### src/rtl/mem_wb_buf_pkg.sv
// Shared pipeline definitions for the MEM/WB writeback buffer: register bus
// widths, write-enable polarity, the zero word and buffer occupancy helpers.
package mem_wb_buf_pkg;

  localparam int          RegBus      = 32;
  localparam int          RegAddrBus  = 5;
  localparam logic        WriteEnable = 1'b1;
  localparam logic [31:0] ZeroWord    = 32'h0000_0000;

  // Occupancy of the two-entry buffer (0, 1 or 2 entries).
  typedef logic [1:0] occ_t;

  localparam occ_t OCC_EMPTY = 2'd0;
  localparam occ_t OCC_FULL  = 2'd2;

  // Pointers into a two-deep store simply toggle, which wraps modulo 2.
  function automatic logic ptr_inc(input logic ptr);
    return ~ptr;
  endfunction

endpackage

### src/rtl/mem_wb_buf_if.sv
// MEM -> WB buffer bus: retiring-instruction handshake, register-file write
// port and the two ID-stage bypass lookup ports.
interface mem_wb_buf_if import mem_wb_buf_pkg::*; #(
  parameter int DATA_W = RegBus,
  parameter int ADDR_W = RegAddrBus
) ();

  logic              flush_i;
  logic              mem_valid_i;
  logic              mem_ready_o;
  logic              mem_wreg_i;
  logic [ADDR_W-1:0] mem_waddr_i;
  logic [DATA_W-1:0] mem_wdata_i;
  logic              wb_stall_i;
  logic              wb_we_o;
  logic [ADDR_W-1:0] wb_waddr_o;
  logic [DATA_W-1:0] wb_wdata_o;
  logic [ADDR_W-1:0] fwd_raddr1_i;
  logic [ADDR_W-1:0] fwd_raddr2_i;
  logic              fwd_hit1_o;
  logic              fwd_hit2_o;
  logic [DATA_W-1:0] fwd_data1_o;
  logic [DATA_W-1:0] fwd_data2_o;

  // Buffer side.
  modport slave (
    input  flush_i, mem_valid_i, mem_wreg_i, mem_waddr_i, mem_wdata_i,
    input  wb_stall_i, fwd_raddr1_i, fwd_raddr2_i,
    output mem_ready_o, wb_we_o, wb_waddr_o, wb_wdata_o,
    output fwd_hit1_o, fwd_hit2_o, fwd_data1_o, fwd_data2_o
  );

  // Pipeline / control side.
  modport master (
    output flush_i, mem_valid_i, mem_wreg_i, mem_waddr_i, mem_wdata_i,
    output wb_stall_i, fwd_raddr1_i, fwd_raddr2_i,
    input  mem_ready_o, wb_we_o, wb_waddr_o, wb_wdata_o,
    input  fwd_hit1_o, fwd_hit2_o, fwd_data1_o, fwd_data2_o
  );

endinterface

### src/rtl/mem_wb_buf_skid_buf.sv
// Two-entry FIFO holding pending register writes. Exposes every slot plus the
// read pointer and occupancy so the parent can do head writeback and bypass.
module wb_skid_buf import mem_wb_buf_pkg::*; #(
  parameter int DATA_W = RegBus,
  parameter int ADDR_W = RegAddrBus
) (
  input  logic                   clk,
  input  logic                   rst,
  input  logic                   flush,
  input  logic                   push,
  input  logic                   pop,
  input  logic                   in_wreg,
  input  logic [ADDR_W-1:0]      in_waddr,
  input  logic [DATA_W-1:0]      in_wdata,
  output occ_t                   occ,
  output logic                   rd_ptr,
  output logic [1:0]             ent_wreg,
  output logic [1:0][ADDR_W-1:0] ent_waddr,
  output logic [1:0][DATA_W-1:0] ent_wdata
);

  logic                   wr_ptr_r;
  logic                   rd_ptr_r;
  occ_t                   occ_r;
  logic [1:0]             wreg_r;
  logic [1:0][ADDR_W-1:0] waddr_r;
  logic [1:0][DATA_W-1:0] wdata_r;

  // Pointer and occupancy state; flush empties the buffer in one edge.
  always_ff @(posedge clk or negedge rst) begin
    if (!rst) begin
      wr_ptr_r <= 1'b0;
      rd_ptr_r <= 1'b0;
      occ_r    <= OCC_EMPTY;
    end else if (flush) begin
      wr_ptr_r <= 1'b0;
      rd_ptr_r <= 1'b0;
      occ_r    <= OCC_EMPTY;
    end else begin
      wr_ptr_r <= push ? ptr_inc(wr_ptr_r) : wr_ptr_r;
      rd_ptr_r <= pop  ? ptr_inc(rd_ptr_r) : rd_ptr_r;
      case ({push, pop})
        2'b10:   occ_r <= occ_r + 2'd1;
        2'b01:   occ_r <= occ_r - 2'd1;
        default: occ_r <= occ_r;
      endcase
    end
  end

  // Entry payload; left unreset because occupancy gates every use of it.
  always_ff @(posedge clk) begin
    if (push) begin
      wreg_r[wr_ptr_r]  <= in_wreg;
      waddr_r[wr_ptr_r] <= in_waddr;
      wdata_r[wr_ptr_r] <= in_wdata;
    end
  end

  assign occ       = occ_r;
  assign rd_ptr    = rd_ptr_r;
  assign ent_wreg  = wreg_r;
  assign ent_waddr = waddr_r;
  assign ent_wdata = wdata_r;

endmodule

### src/rtl/mem_wb_buf.sv
// MEM/WB writeback buffer: decouples MEM-stage retirement from a register
// file write port that can stall, and bypasses pending writes to ID.
module mem_wb_buf import mem_wb_buf_pkg::*; #(
  parameter int DATA_W = RegBus,
  parameter int ADDR_W = RegAddrBus
) (
  input logic          clk,
  input logic          rst,
  mem_wb_buf_if.slave  bus
);

  occ_t                   occ_s;
  logic                   rd_ptr_s;
  logic [1:0]             ent_wreg_s;
  logic [1:0][ADDR_W-1:0] ent_waddr_s;
  logic [1:0][DATA_W-1:0] ent_wdata_s;
  logic                   ready_s;
  logic                   push_s;
  logic                   pop_s;
  logic                   we_s;
  logic [ADDR_W-1:0]      waddr_s;
  logic [DATA_W-1:0]      wdata_s;
  logic                   hit1_s;
  logic                   hit2_s;
  logic [DATA_W-1:0]      data1_s;
  logic [DATA_W-1:0]      data2_s;

  // A slot forwards only if it really writes a non-zero register.
  function automatic logic ent_match(input logic wreg, input logic [ADDR_W-1:0] waddr,
                                     input logic [ADDR_W-1:0] raddr);
    return (wreg == WriteEnable) && (waddr != {ADDR_W{1'b0}}) && (waddr == raddr);
  endfunction

  // Older slot is checked first so the youngest matching write wins.
  function automatic logic [DATA_W:0] fwd_lookup(
    input logic [ADDR_W-1:0]      raddr,
    input occ_t                   occ,
    input logic                   rd_ptr,
    input logic [1:0]             wreg,
    input logic [1:0][ADDR_W-1:0] waddr,
    input logic [1:0][DATA_W-1:0] wdata
  );
    logic [DATA_W:0] res;
    logic            young;
    res   = {(DATA_W+1){1'b0}};
    young = rd_ptr ^ (occ == OCC_FULL);
    if ((occ == OCC_FULL) && ent_match(wreg[rd_ptr], waddr[rd_ptr], raddr)) begin
      res = {1'b1, wdata[rd_ptr]};
    end else begin
      res = res;
    end
    if ((occ != OCC_EMPTY) && ent_match(wreg[young], waddr[young], raddr)) begin
      res = {1'b1, wdata[young]};
    end else begin
      res = res;
    end
    return res;
  endfunction

  wb_skid_buf #(.DATA_W(DATA_W), .ADDR_W(ADDR_W)) u_skid (
    .clk       (clk),
    .rst       (rst),
    .flush     (bus.flush_i),
    .push      (push_s),
    .pop       (pop_s),
    .in_wreg   (bus.mem_wreg_i),
    .in_waddr  (bus.mem_waddr_i),
    .in_wdata  (bus.mem_wdata_i),
    .occ       (occ_s),
    .rd_ptr    (rd_ptr_s),
    .ent_wreg  (ent_wreg_s),
    .ent_waddr (ent_waddr_s),
    .ent_wdata (ent_wdata_s)
  );

  // Handshake: ready depends only on occupancy and reset, never on the stall.
  always_comb begin
    ready_s = rst && (occ_s != OCC_FULL);
    push_s  = bus.mem_valid_i && ready_s && !bus.flush_i;
    pop_s   = (occ_s != OCC_EMPTY) && !bus.wb_stall_i && !bus.flush_i;
  end

  // Register-file write port driven from the head entry.
  always_comb begin
    we_s    = 1'b0;
    waddr_s = {ADDR_W{1'b0}};
    wdata_s = {DATA_W{1'b0}};
    if (occ_s != OCC_EMPTY) begin
      waddr_s = ent_waddr_s[rd_ptr_s];
      wdata_s = ent_wdata_s[rd_ptr_s];
      we_s    = pop_s && (ent_wreg_s[rd_ptr_s] == WriteEnable)
                && (ent_waddr_s[rd_ptr_s] != {ADDR_W{1'b0}});
    end else begin
      we_s = 1'b0;
    end
  end

  // Bypass lookup for ID read port 1.
  always_comb begin
    {hit1_s, data1_s} = fwd_lookup(bus.fwd_raddr1_i, occ_s, rd_ptr_s,
                                   ent_wreg_s, ent_waddr_s, ent_wdata_s);
  end

  // Bypass lookup for ID read port 2.
  always_comb begin
    {hit2_s, data2_s} = fwd_lookup(bus.fwd_raddr2_i, occ_s, rd_ptr_s,
                                   ent_wreg_s, ent_waddr_s, ent_wdata_s);
  end

  assign bus.mem_ready_o = ready_s;
  assign bus.wb_we_o     = we_s;
  assign bus.wb_waddr_o  = waddr_s;
  assign bus.wb_wdata_o  = wdata_s;
  assign bus.fwd_hit1_o  = hit1_s;
  assign bus.fwd_hit2_o  = hit2_s;
  assign bus.fwd_data1_o = data1_s;
  assign bus.fwd_data2_o = data2_s;

endmodule

### src/flat_wrapper.sv
// flat-port wrapper written by rule: the top's interface ports become plain ports
module mem_wb_buf_flat import mem_wb_buf_pkg::*;
#(
  parameter int DATA_W = RegBus,
  parameter int ADDR_W = RegAddrBus
)
  (clk, rst, bus_flush_i, bus_mem_valid_i, bus_mem_wreg_i, bus_mem_waddr_i, bus_mem_wdata_i, bus_wb_stall_i, bus_fwd_raddr1_i, bus_fwd_raddr2_i, bus_mem_ready_o, bus_wb_we_o, bus_wb_waddr_o, bus_wb_wdata_o, bus_fwd_hit1_o, bus_fwd_hit2_o, bus_fwd_data1_o, bus_fwd_data2_o);
  mem_wb_buf_if #(.DATA_W(DATA_W), .ADDR_W(ADDR_W)) bus_i ();
  input logic clk;
  input logic rst;
  input wire logic [$bits(bus_i.flush_i)-1:0] bus_flush_i;
  input wire logic [$bits(bus_i.mem_valid_i)-1:0] bus_mem_valid_i;
  input wire logic [$bits(bus_i.mem_wreg_i)-1:0] bus_mem_wreg_i;
  input wire logic [$bits(bus_i.mem_waddr_i)-1:0] bus_mem_waddr_i;
  input wire logic [$bits(bus_i.mem_wdata_i)-1:0] bus_mem_wdata_i;
  input wire logic [$bits(bus_i.wb_stall_i)-1:0] bus_wb_stall_i;
  input wire logic [$bits(bus_i.fwd_raddr1_i)-1:0] bus_fwd_raddr1_i;
  input wire logic [$bits(bus_i.fwd_raddr2_i)-1:0] bus_fwd_raddr2_i;
  output wire logic [$bits(bus_i.mem_ready_o)-1:0] bus_mem_ready_o;
  output wire logic [$bits(bus_i.wb_we_o)-1:0] bus_wb_we_o;
  output wire logic [$bits(bus_i.wb_waddr_o)-1:0] bus_wb_waddr_o;
  output wire logic [$bits(bus_i.wb_wdata_o)-1:0] bus_wb_wdata_o;
  output wire logic [$bits(bus_i.fwd_hit1_o)-1:0] bus_fwd_hit1_o;
  output wire logic [$bits(bus_i.fwd_hit2_o)-1:0] bus_fwd_hit2_o;
  output wire logic [$bits(bus_i.fwd_data1_o)-1:0] bus_fwd_data1_o;
  output wire logic [$bits(bus_i.fwd_data2_o)-1:0] bus_fwd_data2_o;
  assign bus_i.flush_i = bus_flush_i;
  assign bus_i.mem_valid_i = bus_mem_valid_i;
  assign bus_i.mem_wreg_i = bus_mem_wreg_i;
  assign bus_i.mem_waddr_i = bus_mem_waddr_i;
  assign bus_i.mem_wdata_i = bus_mem_wdata_i;
  assign bus_i.wb_stall_i = bus_wb_stall_i;
  assign bus_i.fwd_raddr1_i = bus_fwd_raddr1_i;
  assign bus_i.fwd_raddr2_i = bus_fwd_raddr2_i;
  assign bus_mem_ready_o = bus_i.mem_ready_o;
  assign bus_wb_we_o = bus_i.wb_we_o;
  assign bus_wb_waddr_o = bus_i.wb_waddr_o;
  assign bus_wb_wdata_o = bus_i.wb_wdata_o;
  assign bus_fwd_hit1_o = bus_i.fwd_hit1_o;
  assign bus_fwd_hit2_o = bus_i.fwd_hit2_o;
  assign bus_fwd_data1_o = bus_i.fwd_data1_o;
  assign bus_fwd_data2_o = bus_i.fwd_data2_o;
  mem_wb_buf #(.DATA_W(DATA_W), .ADDR_W(ADDR_W)) u_core (.clk(clk), .rst(rst), .bus(bus_i));
endmodule
### config.mk
export PLATFORM = ihp-sg13g2
export DESIGN_NAME = mem_wb_buf_flat
export DESIGN_NICKNAME = d
export VERILOG_FILES = /design/src/rtl/mem_wb_buf_pkg.sv /design/src/rtl/mem_wb_buf_if.sv /design/src/rtl/mem_wb_buf_skid_buf.sv /design/src/rtl/mem_wb_buf.sv /design/src/flat_wrapper.sv
export SDC_FILE = /design/constraint.sdc
export NUM_CORES = 1
export LEC_CHECK = 0
export ABC_AREA = 1
export BUFFER_PORTS_ARGS = -buffer_cell sg13g2_buf_1
export CAP_MARGIN = 20
export CORE_AREA = 35 35 172 175
export DETAILED_ROUTE_END_ITERATION = 12
export DIE_AREA = 0 0 207 210
export PLACE_DENSITY_LB_ADDON = 0.08
export SYNTH_ARGS = -nofsm -noshare
export SYNTH_HDL_FRONTEND = slang
export SYNTH_SLANG_ARGS = --single-unit
export TNS_END_PERCENT = 20
### constraint.sdc
create_clock -name clk -period 4.3 [get_ports clk]
set_input_delay 0.645 -clock clk [delete_from_list [all_inputs] [get_ports clk]]
set_output_delay 0.645 -clock clk [all_outputs]
set_load 0.01 [all_outputs]
==> results by group, run 1 <==
Drt
  • Via density: 5.34
  • Via count: 6022
  • Remaining DRCs: 0
  • Final wirelength: 26600 um
  • Metal3 Wirelength: 12400 um
  • Metal4 Wirelength: 578 um
  • Pre-antenna DRT Iters: 4
  • Drt wl/cell: 23.6 um
  • Initial DRC Count: 311
  • Highest Signal Layer: Metal4
  • Final ANT Viol Nets: 0
  • WL Metal2: 13600 um

Worst setup path
  • Worst Path Class, Setup: reg -> out
  • Req. time, crit path: 3.65 ns
  • WP data arrival: 2.99 ns
  • Crit-path max FO: 8
  • Endpoint class of the critical path: primary output
  • CP Launch Type: flip-flop

Layout
  • Area grow syn2layout: 15.4%
  • ANT cells: 0
  • Filler Cell Count: 1030
  • Most frequent cells in the layout: buf_1, nand2_1, nand3_1
  • Finished Layout Cells: 1128
  • Fraction of layout cells with a size suffix above 1: 3.01%
  • Most common cell after layout, fill and taps aside: buf_1
  • Final net count: 1183

Die
  • IO Pins: 158
  • Die ar.: 43500 um2
  • Core area: 18600 um2
  • Site Rows: 36
  • TAP cells: 0
  • Die width: 207 um
  • Initial Util: 58.8%
  • Die height: 210 um

Synthesis
  • Post-synthesis cell area: 10900 um2
  • Number of library cell types mapped by synthesis: 29
  • YS warnings: 1
  • Synth Instances: 870
  • Seq/Total Area, Yosys: 35.8%
  • #FFs+latches synth: 80
  • Avg Inst Size Synth: 12.6 um2

STA
  • Rel. slew slack: 82.8%
  • Min cycle time layout: 3.64 ns
  • Final worst-path cycle share: 84.6%
  • Worst-margin pin slew: 0.431 ns
  • Max-fanout violation count: 1
  • Final-report hold violation count: 0
  • Count of final setup violators: 0
  • Setup TNS: 0 ns
  • Final Max Slew Viols: 0
  • Peak Freq: 275 MHz
  • Clk_skew: 0.00434 ns
  • Hold slack: 0.293 ns
  • RSZ-0062 raised after global routing: no

Global route
  • Largest net degree at the start of global routing: 17
  • Total congestion overflow: 0
  • Gr usage total: 7.97%
  • First-pass GRT wire length: 39900 um
  • Vias in the first global route: 6092
  • Initial antenna violation count: 0

Clocking
  • Clock buffer count from CTS: 17
  • Worst skew pair latency: 0.34 ns
  • Setup bufs post-CTS: 0
  • Root buf cell: buf_4
  • Number of H-tree levels: 4
  • TritonCTS clock tree: done
  • Clk buf depth: 2
  • Hold buffer count at CTS: 0
  • CTS resizes: 0
  • Clock slew at reported path FFs: 0.03 ns
  • Clock sinks: 80

Placed design
  • Number of I/O port buffers: 157
  • Post-DP HPWL: 22600 um
  • GPL Wtd Cong: 0.557
  • Inst Count DP: 1111

Status
  • Failing checks: fanout limit
  • Status: finished with violations

Power
  • P_leak: 417 nW
  • Power density over the cells: 270 nW/um2
  • Peak VDD IR: 0.00867 V

Job
  • Max cap viols: 0

Hold path
  • Tightest Hold Check Type: reg -> reg
report_power, final:
part | total [W] | internal [W] | switching (W)
combinational | 0.00135 | 0.000510 | 0.000837
clock | 0.000468 | 0.000280 | 0.000188
sequential | 0.00159 | 0.00144 | 0.000156
total | 0.00341 | 0.00223 | 0.00118
through the flow:
stage	utilization, %	power [W]	instance area (um2)	worst slack, ns
after global placement	65.8	0.00293	12200	1.21
after CTS	67.9	0.00342	12600	0.682
after floorplan	-	0.00263	11500	2.31
after detailed placement	65.8	0.00295	12200	1.07
after global routing	67.9	0.00363	12600	0.381
final	67.9	0.00341	12600	0.663
cells in the mapped netlist, drive strengths merged:
library cell  number  area (um2)
nand2            206        1530
nand3            148        1340
inv              126         704
o21ai             88         798
dfrbpq            80        3920
buf               67         940
nor2              48         359
a21oi             38         345
mux2              32         581
xnor2              9         131
and2               7        63.5
nand2b             5        50.8
nor2b              4        39.9
xor2               4        58.1
nor3               3        34.5
a22oi              2        21.7
nand4              2        21.8
tiehi              1        7.26
cell families (layout without fill, tap and decap cells):
logic type	Yosys count	count (layout)	synth area share, %
AOI/OAI and AO/OA	128	128	10.6
xor gates and xnor gates	13	13	1.72
buffers and inverters	193	376	15.0
DFF	80	80	35.8
muxes	32	32	5.31
other	1	76	0.0663
and+or+nand+nor	423	423	31.4
layout make-up:
| class | instances | area [um2] | area share (%) |
|---|---|---|---|
| Multi-Input combinational cell | 596 | 5370 | 42.5 |
| Sequential cell | 80 | 3920 | 31.0 |
| Timing Repair Buffer | 233 | 1690 | 13.4 |
| Inverter | 126 | 704 | 5.57 |
| Tie cell | 76 | 552 | 4.37 |
| Clock buffer | 17 | 392 | 3.10 |
registers in the layout (all words and copies together), names as in the netlist:
name                     count
u_core.u_skid.ent_waddr     10
u_core.u_skid.occ            2
u_core.u_skid.wr_ptr_r       1
u_core.u_skid.rd_ptr         1
u_core.u_skid.ent_wdata     64
u_core.u_skid.ent_wreg       2
critical path, stage by stage, from the launching register on:
cell and delay (ns):
dfrbpq_1 0.21, buf_1 0.23, nand3_1 0.26, nand2_2 0.17, buf_1 0.23, o21ai_1 0.11, nor2_2 0.17, buf_1 0.21
and2_1 0.23, buf_1 0.18, buf_1 0.19, buf_1 0.20, nand3_1 0.11, nand2_1 0.05, buf_1 0.10
routing by layer:
metal,vias to the layer above,track usage (%)
Metal1,3274,-
Metal4,0,0
Metal5,-,0
Metal3,111,13.7
Metal2,2637,18.6
worst paths after layout:
check                                            from                          end  slack [ns]  depth (start not counted)
max                              u_core.u_skid.rd_ptr          bus_fwd_data1_o[14]        0.66                         14
min                        u_core.u_skid.ent_waddr[1]   u_core.u_skid.ent_waddr[1]        0.29                          2
max reg2reg                      u_core.u_skid.occ[0]  u_core.u_skid.ent_wdata[48]        2.53                         12
min reg2reg                u_core.u_skid.ent_waddr[1]   u_core.u_skid.ent_waddr[1]        0.29                          2
max in group asynchronous                         rst       u_core.u_skid.wr_ptr_r        3.70                          1
min in group asynchronous                         rst         u_core.u_skid.occ[1]        0.58                          1
Power figures use the tool's default switching activity.
==> inputs of run 2 (changes only) <==
--- a/config.mk
+++ b/config.mk
@@ -8,9 +8,9 @@
 export ABC_AREA = 1
 export BUFFER_PORTS_ARGS = -buffer_cell sg13g2_buf_1
 export CAP_MARGIN = 20
-export CORE_AREA = 35 35 172 175
+export CORE_AREA = 35 35 176 179
 export DETAILED_ROUTE_END_ITERATION = 12
-export DIE_AREA = 0 0 207 210
+export DIE_AREA = 0 0 211 214
 export PLACE_DENSITY_LB_ADDON = 0.08
 export SYNTH_ARGS = -nofsm -noshare
 export SYNTH_HDL_FRONTEND = slang
==> constraint.sdc (replaced) <==
create_clock -name clk -period 3.7 [get_ports clk]
set_input_delay 0.555 -clock clk [delete_from_list [all_inputs] [get_ports clk]]
set_output_delay 0.555 -clock clk [all_outputs]
set_load 0.01 [all_outputs]
==> run 2 against run 1 <==
Effect of this change: the flow still finishes with violations (fanout limit); sequential cell count unchanged; combinational power up 19%; register-to-register slack lost 0.58 ns; clock skew is 0.0052 ns higher; sequential share of layout area fell by 0.93 points; non-clock buffer count up 4; total power is 28% higher; die area is 3.9% higher; critical path depth increased by 3; cell count grew 0.35%; core utilization is 1.6 points lower.
==> results by group, run 2 (synthesis gave the netlist of run 1 again) <==
Worst setup path
  • CP Launch Type: flip-flop (unchanged)
  • Req. time, crit path: 3.14 ns (was 3.65 ns)
  • Slack of the worst reg-to-reg path: 1.95 ns (was 2.53 ns)
  • CP Cell Sequence: buf_1, inv_8, nand2_2, nand2_2, buf_1, nand2_2, nand2_2, nand3_1, nor2_2, nor2_2, buf_2, nand3_1, buf_1, buf_1, nand3_1, nand2_1, buf_1 (was buf_1, nand3_1, nand2_2, buf_1, o21ai_1, nor2_2, buf_1, and2_1, buf_1, buf_1, buf_1, nand3_1, nand2_1, buf_1)
  • Endpoint class of the critical path: primary output (unchanged)
  • Crit-path max FO: 8 (unchanged)
  • Worst r2r src: u_core.u_skid.occ[0] (unchanged)
  • CP peak stage delay: 0.35 ns (was 0.26 ns)
  • WP data arrival: 2.72 ns (was 2.99 ns)
  • Worst Path Class, Setup: reg -> out (unchanged)
  • Family with the most delay on the worst path: buffers and inverters (unchanged)
  • Worst Setup SP: u_core.u_skid.rd_ptr (unchanged)
  • Cell mode on critical path: buf_1 (unchanged)
  • Worst Path Buf+Inv: 7 (unchanged)
  • CP max-delay cell: nand3_1 (unchanged)

Layout
  • Final net count: 1187 (was 1183)
  • Filler Cell Count: 1123 (was 1030)
  • Most common cell after layout, fill and taps aside: buf_1 (unchanged)
  • Post-layout utilization of the core: 66.2% (was 67.9%)
  • Most frequent cells in the layout: buf_1, nand2_1, nand3_1 (unchanged)
  • Design Area, Final: 13000 um2 (was 12600 um2)
  • Fraction of layout cells with a size suffix above 1: 3.27% (was 3.01%)
  • Largest register FFs: 64 (unchanged)
  • Area grow syn2layout: 19.0% (was 15.4%)
  • ANT cells: 0 (unchanged)

Drt
  • Final wirelength: 27600 um (was 26600 um)
  • Via density: 5.44 (was 5.34)
  • Via count: 6160 (was 6022)
  • Pre-antenna DRT Iters: 5 (was 4)
  • Remaining DRCs: 0 (unchanged)
  • Final ANT Viol Nets: 0 (unchanged)
  • Initial DRC Count: 369 (was 311)
  • Drt wl/cell: 24.3 um (was 23.6 um)

Clocking
  • TritonCTS clock tree: done (unchanged)
  • Hold buffer count at CTS: 0 (unchanged)
  • Number of H-tree levels: 4 (unchanged)
  • Worst skew pair latency: 0.30 ns (was 0.34 ns)
  • Setup bufs post-CTS: 0 (unchanged)
  • Root buf cell: buf_8 (was buf_4)
  • Clock slew at reported path FFs: 0.03 ns (about the same)
  • Clock buffer count from CTS: 17 (unchanged)
  • CTS resizes: 0 (unchanged)
  • Clk buf depth: 2 (unchanged)
  • Clock sinks: 80 (unchanged)

Hold path
  • Tightest Hold Check Type: reg -> reg (unchanged)
  • HP Start: u_core.u_skid.ent_waddr[1] (unchanged)

STA
  • Final Max Slew Viols: 0 (unchanged)
  • Worst-margin pin slew: 0.446 ns (was 0.431 ns)
  • Rel. slew slack: 82.2% (was 82.8%)
  • Setup TNS: 0 ns (unchanged)
  • Peak Freq: 305 MHz
  • Count of final setup violators: 0 (unchanged)
  • Final worst-path cycle share: 88.6%
  • Final-report hold violation count: 0 (unchanged)
  • RSZ-0062 raised after global routing: no (unchanged)
  • Min cycle time layout: 3.28 ns
  • Max-fanout violation count: 1 (unchanged)
  • Clk_skew: 0.00950 ns (was 0.00434 ns)

Die
  • Initial Util: 55.6% (was 58.8%)
  • Die height: 214 um (was 210 um)
  • Site Rows: 37 (was 36)
  • IO Pins: 158 (unchanged)
  • Die width: 211 um (was 207 um)
  • TAP cells: 0 (unchanged)
  • Core area: 19700 um2 (was 18600 um2)
  • Die ar.: 45200 um2 (was 43500 um2)

Placed design
  • Post-DP Area: 12300 um2 (was 12200 um2)
  • GPL Wtd Cong: 0.559 (was 0.557)
  • Post-DP HPWL: 23200 um (was 22600 um)
  • Number of I/O port buffers: 157 (unchanged)

Global route
  • Vias in the first global route: 6319 (was 6092)
  • Total congestion overflow: 0 (unchanged)
  • Initial antenna violation count: 0 (unchanged)
  • Gr usage total: 7.99% (was 7.97%)
  • Largest net degree at the start of global routing: 17 (unchanged)
  • First-pass GRT wire length: 41600 um (was 39900 um)

Status
  • Failing checks: fanout limit (unchanged)
  • Status: finished with violations (unchanged)

Power
  • Peak VDD IR: 0.00966 V (was 0.00867 V)
  • P_leak: 465 nW (was 417 nW)
  • Power density over the cells: 336 nW/um2 (was 270 nW/um2)
  • Tot Pwr: 0.00437 W (was 0.00341 W)

Job
  • Max cap viols: 0 (unchanged)
run 2: cell count changes in the layout (fill, tap and decap cells not counted):
cell,delta
buf_16,+16
buf_2,+3
buf_4,-1
buf_8,-15
buf_1,+1
run 2: final cells by class:
type / instances / area [um2] / area share (%)
inverter: 126 / 704 / 5.41
timing repair buffer: 237 / 1730 / 13.2
tie: 76 / 552 / 4.24
sequential: 80 / 3920 / 30.1
multi-input combinational: 596 / 5370 / 41.3
clock buffer: 17 / 749 / 5.75
run 2: worst register-to-register path, stage delays in order (launching register included):
cell,delay (ns)
dfrbpq_1,0.22
inv_4,0.05
nand2_2,0.05
and2_1,0.11
nand2_1,0.07
inv_1,0.06
nand3_1,0.26
buf_1,0.20
buf_1,0.17
buf_1,0.15
buf_1,0.15
o21ai_1,0.11
run 2: layer usage:
layer / track usage, % / vias up / wire [um]
Metal1: - / 3280 / -
Metal2: 18.0 / 2770 / 13300
Metal3: 14.3 / 108 / 13500
Metal5: 0 / - / 13
Metal4: 0.0482 / 2 / 662
run 2: path summary, 6_finish.rpt:
path | endpoint | depth (start not counted)
max | bus_fwd_data2_o[12] | 17
min | u_core.u_skid.ent_waddr[1] | 2
max reg2reg | u_core.u_skid.ent_wdata[33] | 11
min reg2reg | u_core.u_skid.ent_waddr[1] | 2
max in group asynchronous | u_core.u_skid.wr_ptr_r | 1
min in group asynchronous | u_core.u_skid.occ[1] | 1
run 2: report_power, final:
| group | switching (W) | internal [W] |
|---|---|---|
| clock network | 0.000280 | 0.000646 |
| logic | 0.000998 | 0.000599 |
| registers | 0.000178 | 0.00167 |
| total | 0.00146 | 0.00291 |
run 2: per-stage QoR:
stage / std cells / setup slack (ns) / hold WS [ns]
finish: 1132 / 0.421 / 0.296
global route: 1132 / 0.152 / 0.309
CTS: 1132 / 0.443 / 0.296
detailed placement: 1115 / 0.791 / 0.287
global placement: 1115 / 0.831 / 0.282
floorplan: 945 / 1.81 / 0.268
==> inputs of run 3 (changes only) <==
--- a/config.mk
+++ b/config.mk
@@ -8,9 +8,9 @@
 export ABC_AREA = 1
 export BUFFER_PORTS_ARGS = -buffer_cell sg13g2_buf_1
 export CAP_MARGIN = 20
-export CORE_AREA = 35 35 176 179
+export CORE_AREA = 20 20 161 164
 export DETAILED_ROUTE_END_ITERATION = 12
-export DIE_AREA = 0 0 211 214
+export DIE_AREA = 0 0 181 184
 export PLACE_DENSITY_LB_ADDON = 0.08
 export SYNTH_ARGS = -nofsm -noshare
 export SYNTH_HDL_FRONTEND = slang
==> run 3 against run 2 <==
Effect of this change: cell count hardly changed; the flow still finishes with violations (fanout limit); core utilization hardly changed; sequential cell count stayed put; cell area hardly changed; total power is 0.43% lower; via count is 1.7% lower; clock skew barely moved.
==> results by group, run 3 (synthesis gave the netlist of run 1 again) <==
Worst setup path
  • Worst Setup SP: u_core.u_skid.rd_ptr (unchanged)
  • CP max-delay cell: nand3_1 (unchanged)
  • Family with the most delay on the worst path: buffers and inverters (unchanged)
  • Endpoint class of the critical path: primary output (unchanged)
  • CP peak stage delay: 0.29 ns (was 0.35 ns)
  • Cell mode on critical path: buf_1 (unchanged)
  • Slack of the worst reg-to-reg path: 2.01 ns (was 1.95 ns)
  • CP Cell Sequence: buf_1, inv_8, nand2_2, nand2_2, buf_1, nand2_2, nand2_2, nand3_1, nor2_2, nor2_2, buf_1, nand3_1, buf_1, buf_1, nand3_1, nand2_1, buf_1 (was buf_1, inv_8, nand2_2, nand2_2, buf_1, nand2_2, nand2_2, nand3_1, nor2_2, nor2_2, buf_2, nand3_1, buf_1, buf_1, nand3_1, nand2_1, buf_1)
  • Worst r2r src: u_core.u_skid.occ[0] (unchanged)
  • Worst Path Class, Setup: reg -> out (unchanged)
  • Worst Reg-to-Reg Cells: 11 (unchanged)
  • Worst Path Buf+Inv: 7 (unchanged)
  • Req. time, crit path: 3.14 ns (about the same)
  • CP Launch Type: flip-flop (unchanged)
  • Crit-path max FO: 8 (unchanged)
  • WP data arrival: 2.59 ns (was 2.72 ns)
  • RR Endpoint: u_core.u_skid.ent_wdata[20] (was u_core.u_skid.ent_wdata[33])

Global route
  • Total congestion overflow: 0 (unchanged)
  • First-pass GRT wire length: 39000 um (was 41600 um)
  • Gr usage total: 10.0% (was 7.99%)
  • Initial antenna violation count: 0 (unchanged)
  • Largest net degree at the start of global routing: 17 (unchanged)
  • Vias in the first global route: 6093 (was 6319)

Drt
  • Remaining DRCs: 0 (unchanged)
  • Metal4 Wirelength: 724 um (was 662 um)
  • Metal3 Wirelength: 11400 um (was 13500 um)
  • Final ANT Viol Nets: 0 (unchanged)
  • WL Metal2: 12700 um (was 13300 um)
  • Final wirelength: 24800 um (was 27600 um)
  • Initial DRC Count: 308 (was 369)
  • Via count: 6053 (was 6160)
  • Pre-antenna DRT Iters: 4 (was 5)
  • Drt wl/cell: 21.9 um (was 24.3 um)
  • Via density: 5.34 (was 5.44)

Clocking
  • Hold buffer count at CTS: 0 (unchanged)
  • CTS resizes: 0 (unchanged)
  • Clk buf depth: 2 (unchanged)
  • Clock slew at reported path FFs: 0.03 ns (about the same)
  • Clock buffer count from CTS: 17 (unchanged)
  • Setup bufs post-CTS: 0 (unchanged)
  • Root buf cell: buf_8 (unchanged)
  • Clock sinks: 80 (unchanged)
  • Worst skew pair latency: 0.29 ns (was 0.30 ns)
  • Number of H-tree levels: 4 (unchanged)
  • TritonCTS clock tree: done (unchanged)

Layout
  • Final net count: 1188 (was 1187)
  • Finished Layout Cells: 1133 (was 1132)
  • Area grow syn2layout: 19.0% (about the same)
  • Fraction of layout cells with a size suffix above 1: 3.00% (was 3.27%)
  • Most frequent cells in the layout: buf_1, nand2_1, nand3_1 (unchanged)
  • Most common cell after layout, fill and taps aside: buf_1 (unchanged)
  • Filler Cell Count: 1094 (was 1123)
  • ANT cells: 0 (unchanged)
  • Largest register FFs: 64 (unchanged)

STA
  • Final Max Slew Viols: 0 (unchanged)
  • Final-report hold violation count: 0 (unchanged)
  • Min cycle time layout: 3.15 ns (was 3.28 ns)
  • Setup WS post-layout: 0.554 ns (was 0.421 ns)
  • Rel. slew slack: 86.8% (was 82.2%)
  • RSZ-0062 raised after global routing: no (unchanged)
  • Clk_skew: 0.00978 ns (was 0.00950 ns)
  • Max-fanout violation count: 1 (unchanged)
  • Final worst-path cycle share: 85.0% (was 88.6%)
  • Count of final setup violators: 0 (unchanged)
  • Worst-margin pin slew: 0.331 ns (was 0.446 ns)
  • Peak Freq: 318 MHz (was 305 MHz)
  • Setup TNS: 0 ns (unchanged)

Job
  • Max cap viols: 0 (unchanged)

Die
  • TAP cells: 0 (unchanged)
  • Core area: 19700 um2 (unchanged)
  • Die ar.: 33300 um2 (was 45200 um2)
  • Initial Util: 55.6% (unchanged)
  • Site Rows: 37 (unchanged)
  • IO Pins: 158 (unchanged)
  • Die height: 184 um (was 214 um)
  • Die width: 181 um (was 211 um)

Hold path
  • Tightest Hold Check Type: reg -> reg (unchanged)
  • HP Start: u_core.u_skid.ent_waddr[4] (was u_core.u_skid.ent_waddr[1])
  • WHS Endpoint: u_core.u_skid.ent_waddr[4] (was u_core.u_skid.ent_waddr[1])
  • Worst hold stages: 2 (unchanged)

Power
  • Peak VDD IR: 0.00878 V (was 0.00966 V)
  • Power density over the cells: 334 nW/um2 (was 336 nW/um2)
  • P_leak: 466 nW (was 465 nW)

Placed design
  • Inst Count DP: 1116 (was 1115)
  • GPL Wtd Cong: 0.566 (was 0.559)
  • Number of I/O port buffers: 157 (unchanged)
  • Post-DP HPWL: 20500 um (was 23200 um)
  • Post-place setup slack: 0.895 ns (was 0.791 ns)

Status
  • Failing checks: fanout limit (unchanged)
  • Status: finished with violations (unchanged)
==> run 3: changes by cell type in the layout (fill, tap and decap cells not counted) <==
cell	change
buf_1	+4
buf_2	-3
==> run 3: area by class of cell <==
cell class,instances,area (um2),share of cell area (%)
repair buffers,238,1730,13.3
flip-flops and latches,80,3920,30.1
multi-input cells,596,5370,41.3
tie cells,76,552,4.23
clock buffers,17,749,5.75
inverters,126,704,5.40
==> run 3: how the worst max path moves through the flow <==
stage	endpoint	slack, ns	cells past startpoint
after floorplan	bus_fwd_data1_o[22]	1.81	16
after CTS	bus_fwd_data2_o[19]	0.57	17
after global routing	bus_fwd_data2_o[21]	0.34	17
after global placement	bus_fwd_data2_o[21]	0.95	17
after detailed placement	bus_fwd_data2_o[19]	0.90	17
final	bus_fwd_data2_o[19]	0.55	17
==> run 3: metrics by stage <==
step	hold slack [ns]	util, %	total power (W)	instance area [um2]
5_1_grt	0.304	66.2	0.00462	13000
2_1_floorplan	0.268	-	0.00305	11500
4_1_cts	0.291	66.2	0.00436	13000
3_5_place_dp	0.282	62.4	0.00342	12300
3_3_place_gp	0.280	62.4	0.00341	12300
6_report	0.288	66.2	0.00435	13000
==> run 3: worst reg2reg max path, delay by kind of cell, from the launching register on <==
family	cells	stage delay [ns]
simple gates	4	0.49
buf+inv	6	0.73
compound gates	1	0.10
flops	1	0.22
==> run 3: layer usage <==
metal   track usage [%]  share of wire (%)  vias up
Metal5                0                  0        -
Metal4           0.0961                2.9        0
Metal3             16.6                 46      149
Metal2             24.2                 51     2619
Metal1                -                  -     3285
==> run 3: where the power goes <==
part	switching, W	internal, W
registers	0.000182	0.00167
clock network	0.000275	0.000646
logic	0.000981	0.000598
